File: config.mk
export PLATFORM = asap7
export DESIGN_NAME = clause_load_controller_flat
export DESIGN_NICKNAME = d
export VERILOG_FILES = /design/src/rtl/clause_load_controller_pkg.sv /design/src/rtl/clause_load_controller_if.sv /design/src/rtl/clause_load_controller_index_counter.sv /design/src/rtl/clause_load_controller.sv /design/src/flat_wrapper.sv
export SDC_FILE = /design/constraint.sdc
export NUM_CORES = 1
export LEC_CHECK = 0
export ABC_AREA = 1
export BUFFER_PORTS_ARGS = -buffer_cell BUFx2_ASAP7_75t_R
export CORE_UTILIZATION = 30
export CORNER = WC
export DETAILED_ROUTE_END_ITERATION = 10
export GPL_TIMING_DRIVEN = 0
export PLACE_DENSITY = 0.65
export SYNTH_ARGS = -nofsm -noshare
export SYNTH_HDL_FRONTEND = slang
export SYNTH_SLANG_ARGS = --single-unit
File: constraint.sdc
# times in ps, capacitances in fF
create_clock -name in_clk -period 300 [get_ports in_clk]
set_input_delay 45 -clock in_clk [delete_from_list [all_inputs] [get_ports in_clk]]
set_output_delay 45 -clock in_clk [all_outputs]
set_load 0.5 [all_outputs]
File: src/rtl/clause_load_controller_pkg.sv
// -----------------------------------------------------------------------------
// clause_solver_pkg
// Shared definitions for the clause-register loading path of the MCMC
// constraints solver.
//   clause_state_t : controller state encoding (IDLE, LOAD, LOADED, SCAN)
//   coeff_width()  : width of one packed clause coefficient word
//   index_width()  : width of a clause index
//   onehot_bit()   : one bit of a one-hot decode of a clause index
// -----------------------------------------------------------------------------
package clause_solver_pkg;

    // Controller states. LOADED is the only state from which a scan can begin.
    typedef enum logic [1:0] {
        ST_IDLE   = 2'd0,
        ST_LOAD   = 2'd1,
        ST_LOADED = 2'd2,
        ST_SCAN   = 2'd3
    } clause_state_t;

    // One clause word packs every integer coefficient of the clause.
    function automatic int coeff_width(input int bits_per_variable, input int variables_per_clause);
        return bits_per_variable * variables_per_clause;
    endfunction

    // Clause index width; never narrower than one bit.
    function automatic int index_width(input int clauses);
        return (clauses > 1) ? $clog2(clauses) : 1;
    endfunction

    // Bit 'position' of the one-hot decode of 'index'. Evaluated per bit so
    // the caller can build a decode of any width with a generate loop.
    function automatic logic onehot_bit(input int unsigned index, input int unsigned position);
        return index == position;
    endfunction

endpackage

File: src/rtl/clause_load_controller_if.sv
// -----------------------------------------------------------------------------
// clause_load_controller_if
// Bundles the host loader, clause-register bank and evaluator signals of
// clause_load_controller.
//   modport slave  : the controller side (receives commands, drives status)
//   modport master : the host / evaluator side
// Signals:
//   in_load_start, in_coeff_valid, in_coeff_data        host load requests
//   out_coeff_ready                                     load handshake ready
//   out_clause_coefficients, out_clause_write_enable    clause bank write port
//   out_load_done                                       bank holds a valid set
//   in_scan_start, in_scan_ready                        evaluator scan control
//   out_scan_valid, out_scan_index, out_scan_last       clause index stream
//   out_busy                                            LOAD or SCAN in progress
//   out_load_overflow                                   only with CLAUSE_LOAD_OVERFLOW_EN
// -----------------------------------------------------------------------------
interface clause_load_controller_if
    import clause_solver_pkg::*;
#(
    parameter int BIT_WIDTH_OF_INTEGER_VARIABLE = 2,
    parameter int NUMBER_OF_INTEGER_VARIABLES   = 2,
    parameter int NUMBER_OF_CLAUSES             = 4
);

    localparam int COEFF_W = coeff_width(BIT_WIDTH_OF_INTEGER_VARIABLE, NUMBER_OF_INTEGER_VARIABLES);
    localparam int IDX_W   = index_width(NUMBER_OF_CLAUSES);

    logic                         in_load_start;
    logic                         in_coeff_valid;
    logic [COEFF_W-1:0]           in_coeff_data;
    logic                         out_coeff_ready;
    logic [COEFF_W-1:0]           out_clause_coefficients;
    logic [NUMBER_OF_CLAUSES-1:0] out_clause_write_enable;
    logic                         out_load_done;
    logic                         in_scan_start;
    logic                         in_scan_ready;
    logic                         out_scan_valid;
    logic [IDX_W-1:0]             out_scan_index;
    logic                         out_scan_last;
    logic                         out_busy;
`ifdef CLAUSE_LOAD_OVERFLOW_EN
    logic                         out_load_overflow;
`endif

    modport slave (
        input  in_load_start,
        input  in_coeff_valid,
        input  in_coeff_data,
        input  in_scan_start,
        input  in_scan_ready,
        output out_coeff_ready,
        output out_clause_coefficients,
        output out_clause_write_enable,
        output out_load_done,
        output out_scan_valid,
        output out_scan_index,
        output out_scan_last,
        output out_busy
`ifdef CLAUSE_LOAD_OVERFLOW_EN
        , output out_load_overflow
`endif
    );

    modport master (
        output in_load_start,
        output in_coeff_valid,
        output in_coeff_data,
        output in_scan_start,
        output in_scan_ready,
        input  out_coeff_ready,
        input  out_clause_coefficients,
        input  out_clause_write_enable,
        input  out_load_done,
        input  out_scan_valid,
        input  out_scan_index,
        input  out_scan_last,
        input  out_busy
`ifdef CLAUSE_LOAD_OVERFLOW_EN
        , input out_load_overflow
`endif
    );

endinterface

File: src/rtl/clause_load_controller_index_counter.sv
// -----------------------------------------------------------------------------
// clause_index_counter
// Mod-N clause index counter with enable, synchronous clear and a terminal
// flag marking index N-1. Used for both the load and the scan index.
// Ports:
//   in_clk       clock, rising edge
//   in_reset     asynchronous active-high reset (count -> 0)
//   in_clear     synchronous clear, wins over in_enable
//   in_enable    advance one index; wraps to 0 after N-1
//   out_count    current index
//   out_terminal current index is N-1
// -----------------------------------------------------------------------------
module clause_index_counter #(
    parameter int COUNT_MODULUS = 4,
    parameter int IDX_W         = 2
) (
    input  logic             in_clk,
    input  logic             in_reset,
    input  logic             in_clear,
    input  logic             in_enable,
    output logic [IDX_W-1:0] out_count,
    output logic             out_terminal
);

    logic [IDX_W-1:0] count_q;

    assign out_terminal = (count_q == IDX_W'(COUNT_MODULUS - 1));
    assign out_count    = count_q;

    // Clear has priority so a restart in the same cycle as an advance
    // always lands on index 0.
    always_ff @(posedge in_clk or posedge in_reset) begin
        if (in_reset) begin
            count_q <= '0;
        end else if (in_clear) begin
            count_q <= '0;
        end else if (in_enable) begin
            count_q <= out_terminal ? '0 : count_q + IDX_W'(1);
        end
    end

endmodule

File: src/rtl/clause_load_controller.sv
// -----------------------------------------------------------------------------
// clause_load_controller
// Sequences the clause-register bank of the MCMC constraints solver. Host
// coefficient words arrive on a valid/ready handshake and word k is written
// into clause register k. Once the bank is full, clause indices 0..N-1 are
// scanned out to the clause evaluator on request.
// Ports:
//   in_clk    clock, rising edge
//   in_reset  asynchronous active-high reset; returns to IDLE, bank invalid
//   bus       clause_load_controller_if.slave (load, bank and scan signals)
// Optional feature macro: CLAUSE_LOAD_OVERFLOW_EN adds the sticky
// bus.out_load_overflow flag for words offered while the bank is full.
// Without it, surplus words are simply ignored (ready stays low).
// -----------------------------------------------------------------------------
module clause_load_controller
    import clause_solver_pkg::*;
#(
    parameter int BIT_WIDTH_OF_INTEGER_VARIABLE = 2,
    parameter int NUMBER_OF_INTEGER_VARIABLES   = 2,
    parameter int NUMBER_OF_CLAUSES             = 4
) (
    input logic                      in_clk,
    input logic                      in_reset,
    clause_load_controller_if.slave  bus
);

    localparam int COEFF_W = coeff_width(BIT_WIDTH_OF_INTEGER_VARIABLE, NUMBER_OF_INTEGER_VARIABLES);
    localparam int IDX_W   = index_width(NUMBER_OF_CLAUSES);

    clause_state_t                state_q;
    clause_state_t                state_d;
    logic [IDX_W-1:0]             load_count;
    logic [IDX_W-1:0]             scan_count;
    logic                         load_terminal;
    logic                         scan_terminal;
    logic                         load_restart;
    logic                         word_accept;
    logic                         scan_begin;
    logic                         scan_handshake;
    logic                         coeff_ready;
    logic                         busy;
    logic                         scan_valid;
    logic [NUMBER_OF_CLAUSES-1:0] write_select;
    logic [NUMBER_OF_CLAUSES-1:0] write_enable_q;
    logic [COEFF_W-1:0]           coeff_q;
    logic                         load_done_q;

    // A load restart is honoured everywhere except SCAN, so an evaluator pass
    // never sees the bank change underneath it. A restart also swallows any
    // word offered in the same cycle, and beats a coincident scan request.
    assign load_restart   = bus.in_load_start && (state_q != ST_SCAN);
    assign word_accept    = (state_q == ST_LOAD) && bus.in_coeff_valid && !bus.in_load_start;
    assign scan_begin     = (state_q == ST_LOADED) && bus.in_scan_start && !bus.in_load_start;
    assign scan_handshake = (state_q == ST_SCAN) && bus.in_scan_ready;

    // The load counter leaves LOAD on its terminal word, so its wrap back to
    // 0 is never observed as a write target; a new load always clears it.
    clause_index_counter #(
        .COUNT_MODULUS (NUMBER_OF_CLAUSES),
        .IDX_W         (IDX_W)
    ) u_load_counter (
        .in_clk       (in_clk),
        .in_reset     (in_reset),
        .in_clear     (load_restart),
        .in_enable    (word_accept),
        .out_count    (load_count),
        .out_terminal (load_terminal)
    );

    // The scan counter wraps to 0 on the final handshake, which leaves the
    // index at 0 while the controller sits in LOADED.
    clause_index_counter #(
        .COUNT_MODULUS (NUMBER_OF_CLAUSES),
        .IDX_W         (IDX_W)
    ) u_scan_counter (
        .in_clk       (in_clk),
        .in_reset     (in_reset),
        .in_clear     (scan_begin),
        .in_enable    (scan_handshake),
        .out_count    (scan_count),
        .out_terminal (scan_terminal)
    );

    // One-hot write select for the clause register addressed by load_count.
    for (genvar k = 0; k < NUMBER_OF_CLAUSES; k++) begin : g_write_select
        assign write_select[k] = onehot_bit(32'(load_count), k);
    end

    // State register.
    always_ff @(posedge in_clk or posedge in_reset) begin
        if (in_reset) begin
            state_q <= ST_IDLE;
        end else begin
            state_q <= state_d;
        end
    end

    // Next-state logic plus the state-decoded handshake/status outputs.
    always_comb begin
        state_d     = state_q;
        coeff_ready = 1'b0;
        busy        = 1'b0;
        scan_valid  = 1'b0;
        case (state_q)
            ST_IDLE: begin
                if (load_restart) begin
                    state_d = ST_LOAD;
                end
            end
            ST_LOAD: begin
                coeff_ready = 1'b1;
                busy        = 1'b1;
                if (load_restart) begin
                    state_d = ST_LOAD;
                end else if (word_accept && load_terminal) begin
                    state_d = ST_LOADED;
                end
            end
            ST_LOADED: begin
                if (load_restart) begin
                    state_d = ST_LOAD;
                end else if (scan_begin) begin
                    state_d = ST_SCAN;
                end
            end
            ST_SCAN: begin
                busy       = 1'b1;
                scan_valid = 1'b1;
                if (scan_handshake && scan_terminal) begin
                    state_d = ST_LOADED;
                end
            end
            default: begin
                state_d = ST_IDLE;
            end
        endcase
    end

    // Bank write port: the accepted word and a single-cycle one-hot enable
    // are registered together so the bank captures them on the next edge.
    // The data stays put between writes. load_done rises one cycle after the
    // final write pulse (first edge spent in LOADED) and drops on a restart.
    always_ff @(posedge in_clk or posedge in_reset) begin
        if (in_reset) begin
            write_enable_q <= '0;
            coeff_q        <= '0;
            load_done_q    <= 1'b0;
        end else begin
            write_enable_q <= word_accept ? write_select : '0;
            if (word_accept) begin
                coeff_q <= bus.in_coeff_data;
            end
            if (load_restart) begin
                load_done_q <= 1'b0;
            end else if (state_q == ST_LOADED) begin
                load_done_q <= 1'b1;
            end
        end
    end

`ifdef CLAUSE_LOAD_OVERFLOW_EN
    logic overflow_q;

    // Sticky record that the host offered a word while the bank was full.
    // Only a honoured load restart (or reset) clears it.
    always_ff @(posedge in_clk or posedge in_reset) begin
        if (in_reset) begin
            overflow_q <= 1'b0;
        end else if (load_restart) begin
            overflow_q <= 1'b0;
        end else if (bus.in_coeff_valid && ((state_q == ST_LOADED) || (state_q == ST_SCAN))) begin
            overflow_q <= 1'b1;
        end
    end

    assign bus.out_load_overflow = overflow_q;
`endif

    assign bus.out_coeff_ready         = coeff_ready;
    assign bus.out_clause_coefficients = coeff_q;
    assign bus.out_clause_write_enable = write_enable_q;
    assign bus.out_load_done           = load_done_q;
    assign bus.out_scan_valid          = scan_valid;
    assign bus.out_scan_index          = scan_count;
    assign bus.out_scan_last           = scan_valid && scan_terminal;
    assign bus.out_busy                = busy;

endmodule

File: src/flat_wrapper.sv
// flat-port wrapper written by rule: the top's interface ports become plain ports
module clause_load_controller_flat import clause_solver_pkg::*;
#(
    parameter int BIT_WIDTH_OF_INTEGER_VARIABLE = 2,
    parameter int NUMBER_OF_INTEGER_VARIABLES   = 2,
    parameter int NUMBER_OF_CLAUSES             = 4
)
  (in_clk, in_reset, bus_in_load_start, bus_in_coeff_valid, bus_in_coeff_data, bus_in_scan_start, bus_in_scan_ready, bus_out_coeff_ready, bus_out_clause_coefficients, bus_out_clause_write_enable, bus_out_load_done, bus_out_scan_valid, bus_out_scan_index, bus_out_scan_last, bus_out_busy);
  clause_load_controller_if #(.BIT_WIDTH_OF_INTEGER_VARIABLE(BIT_WIDTH_OF_INTEGER_VARIABLE), .NUMBER_OF_INTEGER_VARIABLES(NUMBER_OF_INTEGER_VARIABLES), .NUMBER_OF_CLAUSES(NUMBER_OF_CLAUSES)) bus_i ();
  input logic in_clk;
  input logic in_reset;
  input wire logic [$bits(bus_i.in_load_start)-1:0] bus_in_load_start;
  input wire logic [$bits(bus_i.in_coeff_valid)-1:0] bus_in_coeff_valid;
  input wire logic [$bits(bus_i.in_coeff_data)-1:0] bus_in_coeff_data;
  input wire logic [$bits(bus_i.in_scan_start)-1:0] bus_in_scan_start;
  input wire logic [$bits(bus_i.in_scan_ready)-1:0] bus_in_scan_ready;
  output wire logic [$bits(bus_i.out_coeff_ready)-1:0] bus_out_coeff_ready;
  output wire logic [$bits(bus_i.out_clause_coefficients)-1:0] bus_out_clause_coefficients;
  output wire logic [$bits(bus_i.out_clause_write_enable)-1:0] bus_out_clause_write_enable;
  output wire logic [$bits(bus_i.out_load_done)-1:0] bus_out_load_done;
  output wire logic [$bits(bus_i.out_scan_valid)-1:0] bus_out_scan_valid;
  output wire logic [$bits(bus_i.out_scan_index)-1:0] bus_out_scan_index;
  output wire logic [$bits(bus_i.out_scan_last)-1:0] bus_out_scan_last;
  output wire logic [$bits(bus_i.out_busy)-1:0] bus_out_busy;
  assign bus_i.in_load_start = bus_in_load_start;
  assign bus_i.in_coeff_valid = bus_in_coeff_valid;
  assign bus_i.in_coeff_data = bus_in_coeff_data;
  assign bus_i.in_scan_start = bus_in_scan_start;
  assign bus_i.in_scan_ready = bus_in_scan_ready;
  assign bus_out_coeff_ready = bus_i.out_coeff_ready;
  assign bus_out_clause_coefficients = bus_i.out_clause_coefficients;
  assign bus_out_clause_write_enable = bus_i.out_clause_write_enable;
  assign bus_out_load_done = bus_i.out_load_done;
  assign bus_out_scan_valid = bus_i.out_scan_valid;
  assign bus_out_scan_index = bus_i.out_scan_index;
  assign bus_out_scan_last = bus_i.out_scan_last;
  assign bus_out_busy = bus_i.out_busy;
  clause_load_controller #(.BIT_WIDTH_OF_INTEGER_VARIABLE(BIT_WIDTH_OF_INTEGER_VARIABLE), .NUMBER_OF_INTEGER_VARIABLES(NUMBER_OF_INTEGER_VARIABLES), .NUMBER_OF_CLAUSES(NUMBER_OF_CLAUSES)) u_core (.in_clk(in_clk), .in_reset(in_reset), .bus(bus_i));
endmodule
==> results.cfg, run 1 <==
[setup_path]
crit_chain = BUFx3 -> NOR2x2 -> AND3x1 -> BUFx3
critPathRequiredTime_ps = 255
cp_max_fo = 2
path_buf_inv = 2
slowest_stage = DFFASRHQNx1
max_stage_delay_ps = 101
end_kind = output port
cp_top_family = flip-flops
start_kind = flop
crit_type = flop to output port
cp_common_cell = BUFx3
worstPathArrival_ps = 287

[grt]
grt_max_degree = 16
grt_pass1_vias = 902
grt_pass1_wl_microns = 371
track_usage = 0.04204
gr-total-overflow = 0

[detailed_routing]
firstDrtPassIters = 2
drtIter0Drc = 19
drt-total-wl_microns = 217
antenna_left = 0
drc_errors = 0
vias = 852
wl_per_cell_microns = 1.160
viasPerCell = 4.556

[power]
static-leakage-power_nw = 193.4
p_comb_frac = 0.574
power_density_nw_per_um2 = 12610
p_total_uw = 226.3
ir_worst_vdd_uv = 3680
swShare = 0.3584
power_frac_seq = 0.319
clock_power_share = 0.106
p_sw_uw = 81.13
p_int_uw = 145.0

[sta]
worst_pin_slew_ps = 194.6
finalHoldViolCount = 0
period_minus_slack_ps = 331.9
worst_slack_ps = -31.90
slew-limit-headroom = 0.3918
finalSetupViolCount = 17
grt_setup_unrepaired = yes
clock_skew_ps = 4.998
fin_setup_tns_ps = -213.9
holdWs_ps = 6.827
period_share = 1.106
drv_slew = 0
max_freq_mhz = 3013

[cells_and_area]
diodes = 0
nets = 154
area_growth_pct = 52.54
final_core_util = 0.4866
fillers = 212
layout-drive-gt1-share = 0.4825
fin_area_sq_um = 17.95
fin_cells = 187

[place]
place_inst = 166
place.port_buffers = 24
place.gp.congestion = 0.5091
placed_cell_area_sq_um = 15.41
dp_hpwl_microns = 156.4
dp_worst_setup_slack_ps = -53.56

[logic_synthesis]
synth_largest_area_cell = DFFASRHQNx1
synth_top_area_frac = 0.4833
synthArstFlopShare = 1.000
synth_area_sq_um = 11.77
synth_most_common_cell = INVx1
post_synth_num_cell_types = 22
yosys-top-cells-area = DFFASRHQNx1 (48%), INVx1 (7.4%), NOR2x1 (7.4%)
syn_inst = 84
yosys_warnings = 1
yosysSeqAreaShare = 0.4833
avgSynthCellArea_sq_um = 0.1401
yosys-top-cells-count = INVx1 (20), DFFASRHQNx1 (15), NOR2x1 (10), NAND2x1 (6), AO21x1 (5)
ys_seq_elements = 15
synth_ff_type = DFFASRHQNx1

[clock_tree]
path_clk_slew_ps = 40
cts.htree.levels = 1
cts_hold_buf = 0
clk_path_buf_depth = 2
clk_latency_ps = 61
cts_buffers = 3
cts_tree = built
cts.sinks = 15
clockRootBuffer = BUFx2

[floorplanning]
die_x_microns = 8.262
die_h_microns = 8.262
core-area_sq_um = 36.89
ios = 25
placementRows = 22
start_util = 0.3190
die-area_sq_um = 68.26

[status]
outcome = finished, violations left
violations = setup timing

[min_path]
hp-class = input pin to flop

[run]
max-cap-violations = 0
==> timing repair <==
action,CTS,global route
pin swaps,7,4
setup buffers,13,4
setup endpoints to repair,18,18
hold endpoints to repair,0,0
gates resized for setup,22,4
gates cloned,1,0
==> cells by family after synthesis <==
group | share of synthesized area
and+or+nand+nor | 0.2838
buffers and inverters | 0.1177
DFF | 0.4833
AOI/OAI and AO/OA | 0.1115
other | 0.003717
==> cell usage in the layout, fill, tap and decap left out, types with 2 or more instances in the layout <==
cell type,synthesis,routed
INVx1,20,17
NOR2x2,2,6
INVx2,0,3
OA21x2,2,2
NAND2x1,6,5
AO21x2,2,2
NOR2x1,10,6
OR4x1,2,2
AO21x1,5,5
OAI21x1,3,3
BUFx2,0,32
BUFx3,0,8
BUFx6f,1,6
DFFASRHQNx1,15,15
TIEHIx1,1,15
AND3x1,3,3
NAND2x2,2,3
==> layout make-up <==
type	count	area, sq um	area share
Sequential cell	15	5.686	0.3168
Buffer	1	0.2624	0.01462
Tie cell	15	0.6561	0.03656
Clock buffer	4	0.2916	0.01625
Tap cell	44	1.283	0.07149
Multi-Input combinational cell	45	5.132	0.2859
Timing Repair Buffer	42	3.616	0.2015
Inverter	21	1.021	0.05686
==> path summary, 6_finish.rpt <==
check                      depth (start not counted)  slack [ps]                     start                               endpoint
min in group asynchronous                          2          24                  in_reset     u_core.u_scan_counter.out_count[1]
max                                                4         -32         u_core.state_q[0]                      bus_out_scan_last
min reg2reg                                        2         106  u_core.bus.out_load_done               u_core.bus.out_load_done
min                                                2           7      bus_in_coeff_data[0]  u_core.bus.out_clause_coefficients[0]
max in group asynchronous                          2         231                  in_reset  u_core.bus.out_clause_write_enable[0]
max reg2reg                                        7         -26         u_core.state_q[0]     u_core.u_load_counter.out_count[1]
==> state kept, by name, summed over array words and instances, names as in the netlist <==
name / cells
u_core.bus.out_clause_coefficients: 4
u_core.bus.out_clause_write_enable: 4
u_core.state_q: 2
u_core.u_load_counter.out_count: 2
u_core.u_scan_counter.out_count: 2
u_core.bus.out_load_done: 1
==> metal layers <==
| layer | wire length (microns) | track usage | up-vias |
|---|---|---|---|
| M1 | - | - | 354 |
| M2 | 81 | 0.08217 | 454 |
| M3 | 106 | 0.08380 | 35 |
| M4 | 22 | 0.02457 | 9 |
| M5 | 7 | 0.01546 | 0 |
| M6 | 0 | 0 | 0 |
| M7 | 0 | 0 | - |
==> power groups by stage <==
stage / clock network, mW / logic, mW / registers, mW
3_3_place_gp: 0 / 0.0845 / 0.0775
2_1_floorplan: 0 / 0.0617 / 0.0756
4_1_cts: 0.0247 / 0.121 / 0.0719
5_1_grt: 0.0259 / 0.136 / 0.0733
6_report: 0.0241 / 0.130 / 0.0723
3_5_place_dp: 0 / 0.0853 / 0.0774
No activity file was read; power rests on OpenSTA's default activity.
==> run 2: changes to the inputs <==
--- a/config.mk
+++ b/config.mk
@@ -6,7 +6,7 @@
 export NUM_CORES = 1
 export LEC_CHECK = 0
 export ABC_AREA = 1
-export BUFFER_PORTS_ARGS = -buffer_cell BUFx2_ASAP7_75t_R
+export BUFFER_PORTS_ARGS = -buffer_cell BUFx3_ASAP7_75t_R
 export CORE_UTILIZATION = 30
 export CORNER = WC
 export DETAILED_ROUTE_END_ITERATION = 10
==> run 2 against run 1 <==
Effect of this change: global-route usage down 0.42 points; fmax up 0.59%; the flow still finishes with violations (setup timing); clock-buffer cell count unchanged; core utilization up 1.9 points; cell area up 3.8%; first-iteration DRC count down 100%; critical path depth unchanged; highest routed layer unchanged.
==> results.cfg, run 2 (synthesis results as in run 1) <==
[detailed_routing]
firstDrtPassIters = 1
drc_errors = 0
viasPerCell = 4.602
drt-total-wl_microns = 215
wl_per_cell_microns = 1.156
antenna_left = 0
drtIter0Drc = 0
vias = 856

[grt]
grt_pass1_wl_microns = 332
grt_pass1_vias = 815
gr-total-overflow = 0
grt-busiest-layer = M2
grt_max_degree = 16
grt_use_m3 = 0.06780
track_usage = 0.03781
grt_use_m4 = 0.02580
m2_usage = 0.07641

[cells_and_area]
fin_cells = 186
final_cell_mix = BUFx3 (27), INVx1 (16), DFFASRHQNx1 (15), TIEHIx1 (15)
nets = 153
layout-drive-gt1-share = 0.5141
area_growth_pct = 58.36
diodes = 0
final_common_cell = BUFx3
final_core_util = 0.5051
fin_area_sq_um = 18.63

[setup_path]
slowest_stage = DFFASRHQNx1
worstPathArrival_ps = 285
crit_type = flop to output port
critPathRequiredTime_ps = 255
max_stage_delay_ps = 100
end_kind = output port
cp_max_fo = 2
path_buf_inv = 2
startpoint = u_core.state_q[1]
crit_chain = BUFx3 -> NOR2x2 -> AND3x4 -> BUFx6f
start_kind = flop
cp_top_family = flip-flops
r2r_start = u_core.state_q[0]

[place]
dp_hpwl_microns = 155.6
place.port_buffers = 24
placed_cell_area_sq_um = 15.76
dp_worst_setup_slack_ps = -50.93
place_inst = 166
place.gp.congestion = 0.5099

[clock_tree]
path_clk_slew_ps = 39
cts_tree = built
clockRootBuffer = BUFx2
clk_latency_ps = 62
cts.htree.levels = 1
cts.sinks = 15
cts_buffers = 3
clk_path_buf_depth = 2

[floorplanning]
ios = 25
die_x_microns = 8.262
core-area_sq_um = 36.89
placementRows = 22
die_h_microns = 8.262
die-area_sq_um = 68.26
start_util = 0.3190

[status]
violations = setup timing
outcome = finished, violations left

[sta]
holdWs_ps = 5.611
period_share = 1.100
finalHoldViolCount = 0
fin_setup_tns_ps = -234.8
worst_pin_slew_ps = 190.2
finalSetupViolCount = 14
period_minus_slack_ps = 330.0
drv_slew = 0
clock_skew_ps = 4.708
grt_setup_unrepaired = yes
max_freq_mhz = 3031
worst_slack_ps = -29.96
slew-limit-headroom = 0.4056

[power]
p_total_uw = 235.3
static-leakage-power_nw = 219.1
power_density_nw_per_um2 = 12630
ir_worst_vdd_uv = 3398

[min_path]
hp-class = input pin to flop
hp-start = bus_in_coeff_data[0]

[run]
max-cap-violations = 0
[run 2: cell count changes in the layout (fill, tap and decap cells not counted), sizes merged]
cell | before | now
BUF | 47 | 46
[run 2: path summary, 6_finish.rpt]
check / to / slack, ps / cells past startpoint
min: u_core.bus.out_clause_coefficients[0] / 6 / 2
min reg2reg: u_core.bus.out_load_done / 105 / 2
max reg2reg: u_core.u_load_counter.out_count[1] / -26 / 7
max: bus_out_scan_last / -30 / 4
min in group asynchronous: u_core.u_scan_counter.out_count[1] / 21 / 2
max in group asynchronous: u_core.bus.out_clause_write_enable[0] / 237 / 2
[run 2: worst reg2reg max path: stages, from the launching register on]
cell and delay [ps]:
DFFASRHQNx1 96, BUFx3 43, INVx5 18, NAND2x2 20, NOR2x2 30, BUFx12f 39, AOI21x1 17, OA21x2 37
[run 2: power breakdown]
group	switching (mW)	internal, mW	leakage [nW]
Sequential	0.0128	0.0602	32.4
Combinational	0.0575	0.0804	183
Clock	0.0136	0.0105	3.77
[run 2: area by class of cell]
class / instances / area (sq um)
Sequential cell: 15 / 5.686
Inverter: 21 / 1.035
Timing Repair Buffer: 41 / 4.039
Buffer: 1 / 0.2624
Fill cell: 198 / 18.25
Tie cell: 15 / 0.6561
Tap cell: 44 / 1.283
Clock buffer: 4 / 0.2916
Multi-Input combinational cell: 45 / 5.380
[run 2: layer usage]
| layer | vias to the layer above | routed length [microns] |
|---|---|---|
| M4 | 12 | 26 |
| M7 | - | 0 |
| M1 | 352 | - |
| M5 | 0 | 9 |
| M2 | 452 | 72 |
| M3 | 40 | 107 |
| M6 | 0 | 0 |
[run 2: timing repair]
item                                    in CTS  in global routing
pin swaps                                    2                  7
gates cloned                                 0                  1
resized for setup                            7                 24
hold buffers                                 0                  1
setup buffers                                5                 10
hold endpoints to repair                     0                  1
endpoints found under the setup margin      18                 18
==> run 3: changes to the inputs <==
--- a/config.mk
+++ b/config.mk
@@ -11,7 +11,9 @@
 export CORNER = WC
 export DETAILED_ROUTE_END_ITERATION = 10
 export GPL_TIMING_DRIVEN = 0
-export PLACE_DENSITY = 0.65
+export PLACE_DENSITY = 0.64
 export SYNTH_ARGS = -nofsm -noshare
 export SYNTH_HDL_FRONTEND = slang
+export SYNTH_HIERARCHICAL = 1
+export SYNTH_MINIMUM_KEEP_SIZE = 0
 export SYNTH_SLANG_ARGS = --single-unit
==> run 3 against run 2 <==
Effect of this change: the flow still finishes with violations (setup timing); non-clock buffer count grew 5; clock skew grew 0.36 ps; clock-buffer cell count is the same; cell area grew 13%; global-route usage grew 0.24 points; sequential power grew 5.5%; die area grew 16%; via count grew 15%; worst setup slack lost 3.3 ps; highest routed layer unchanged.
==> results.cfg, run 3 <==
[cells_and_area]
final_cell_mix = BUFx3 (28), INVx1 (23), BUFx2 (17), DFFASRHQNx1 (15), TIEHIx1 (15)
fin_area_sq_um = 21.00
nets = 178
final_core_util = 0.4571
diodes = 0
layout-drive-gt1-share = 0.4910
area_growth_pct = 47.84
final_common_cell = BUFx3
fin_cells = 217

[logic_synthesis]
yosys_warnings = 35
yosys-top-cells-count = INVx1 (25), DFFASRHQNx1 (15), NAND2x1 (9), NOR2x1 (9), OAI21x1 (9)
yosys-top-cells-area = DFFASRHQNx1 (40%), INVx1 (7.7%), OAI21x1 (7.4%)
synth_largest_area_cell = DFFASRHQNx1
syn_inst = 106
ys_seq_elements = 15
synth_area_sq_um = 14.20
synth_top_area_frac = 0.4004
yosysSeqAreaShare = 0.4004
synthArstFlopShare = 1.000
avgSynthCellArea_sq_um = 0.1340
synth_most_common_cell = INVx1
post_synth_num_cell_types = 20
synth_ff_type = DFFASRHQNx1

[grt]
grt_max_degree = 12
gr-total-overflow = 0
grt_pass1_vias = 945
track_usage = 0.04024
grt_pass1_wl_microns = 403

[setup_path]
rrSetupSlack_ps = -32
critPathRequiredTime_ps = 255
startpoint = u_core/state_q[1]
reg2regPathDepth = 7
cp_max_fo = 5
r2r-end = u_core/u_load_counter/out_count[0]
cp-endpoint = bus_out_scan_last
start_kind = flop
end_kind = output port
worstPathArrival_ps = 288
r2r_start = u_core/state_q[1]
crit_type = flop to output port

[detailed_routing]
drc_errors = 0
drtIter0Drc = 8
viasPerCell = 4.521
firstDrtPassIters = 2
drt-total-wl_microns = 234
dr_wl_m3_microns = 123
vias = 981
antenna_left = 0
wl_per_cell_microns = 1.078
drt-m2-wl_microns = 80
route.m4.wl_microns = 11

[clock_tree]
clk_path_buf_depth = 2
path_clk_slew_ps = 40
cts.htree.levels = 1
cts_tree = built
clk_latency_ps = 62
cts.sinks = 15
cts_buffers = 3
clockRootBuffer = BUFx2

[sta]
drv_slew = 0
finalSetupViolCount = 15
slew-limit-headroom = 0.5718
holdWs_ps = 7.228
finalHoldViolCount = 0
period_share = 1.111
clock_skew_ps = 5.073
grt_setup_unrepaired = yes
worst_pin_slew_ps = 137.0
worst_slack_ps = -33.26
max_freq_mhz = 3001
period_minus_slack_ps = 333.3

[min_path]
hp-class = input pin to asynchronous set/reset pin

[floorplanning]
core-area_sq_um = 45.93
start_util = 0.3092
ios = 25
die-area_sq_um = 78.85
placementRows = 25
die_h_microns = 8.880
die_x_microns = 8.880

[place]
placed_cell_area_sq_um = 18.36
place_inst = 192
dp_hpwl_microns = 194.6
place.port_buffers = 24
place.gp.congestion = 0.4803

[power]
static-leakage-power_nw = 251.7
ir_worst_vdd_uv = 2385
power_frac_seq = 0.261
p_total_uw = 294.8
power_density_nw_per_um2 = 14040
p_int_uw = 182.1
clock_power_share = 0.111
swShare = 0.3815
p_sw_uw = 112.5
p_comb_frac = 0.628

[status]
outcome = finished, violations left
violations = setup timing

[run]
max-cap-violations = 0
[run 3: power groups by stage]
stage | Sequential [mW] | Combinational (mW) | Clock (mW)
after floorplan | 0.0826 | 0.108 | 0
after global placement | 0.0837 | 0.144 | 0
after detailed placement | 0.0846 | 0.146 | 0
after CTS | 0.0771 | 0.181 | 0.0334
after global routing | 0.0783 | 0.194 | 0.0351
final | 0.0770 | 0.185 | 0.0328
[run 3: metrics by stage]
stage                     worst slack [ps]  setup TNS (ps)
after global placement              -53.31          -231.0
after floorplan                     -43.98          -136.6
after global routing                -43.80          -402.8
after CTS                           -34.64          -285.3
final                               -33.26          -289.2
after detailed placement            -55.38          -254.4
[run 3: cell families after synthesis]
logic type / after synthesis / share of synthesized area
AO/OA/AOI/OAI: 13 / 0.09959
AND/OR/NAND/NOR: 43 / 0.3460
other: 3 / 0.009240
flip-flops: 15 / 0.4004
buffers and inverters: 32 / 0.1448
[run 3: repair_timing]
item	4_1_cts	5_1_grt
hold endpoints to repair	4	4
pin swaps	4	1
gates resized for setup	9	3
hold buffers	1	4
setup buffers	14	2
setup endpoints to repair	15	19
[run 3: final cells by class]
type                            instances  area (sq um)
Clock buffer                            4        0.4228
Tie cell                               15        0.6561
Timing Repair Buffer                   45         4.112
Fill cell                             240         24.93
Sequential cell                        15         5.686
Multi-Input combinational cell         56         6.576
Inverter                               30         1.589
Tap cell                               50         1.458
Buffer                                  2        0.4957
[run 3: routing by layer]
layer / part of all wire / vias up / GRT usage
M7: 0 / - / 0
M6: 0 / 0 / 0
M5: 0.081 / 0 / 0.02326
M4: 0.047 / 21 / 0.008985
M3: 0.53 / 39 / 0.08653
M2: 0.34 / 512 / 0.07670
M1: - / 409 / -
[run 3: critical path: stages, from the launching register on]
cell and delay (ps):
DFFASRHQNx1 98, BUFx12 50, NOR2x2 22, AND2x2 33, BUFx3 23
[run 3: worst min path at each step]
stage / startpoint / to / slack, ps / depth (start not counted)
floorplan: in_reset / u_core/u_load_counter/out_count[0] / 26 / 1
global placement: in_reset / u_core/u_scan_counter/out_count[0] / 54 / 2
detailed placement: in_reset / u_core/u_scan_counter/out_count[0] / 55 / 2
CTS: bus_in_coeff_data[3] / u_core/bus.out_clause_coefficients[3] / 2 / 3
global route: in_reset / u_core/u_scan_counter/out_count[0] / 5 / 3
finish: in_reset / u_core/u_scan_counter/out_count[0] / 7 / 3
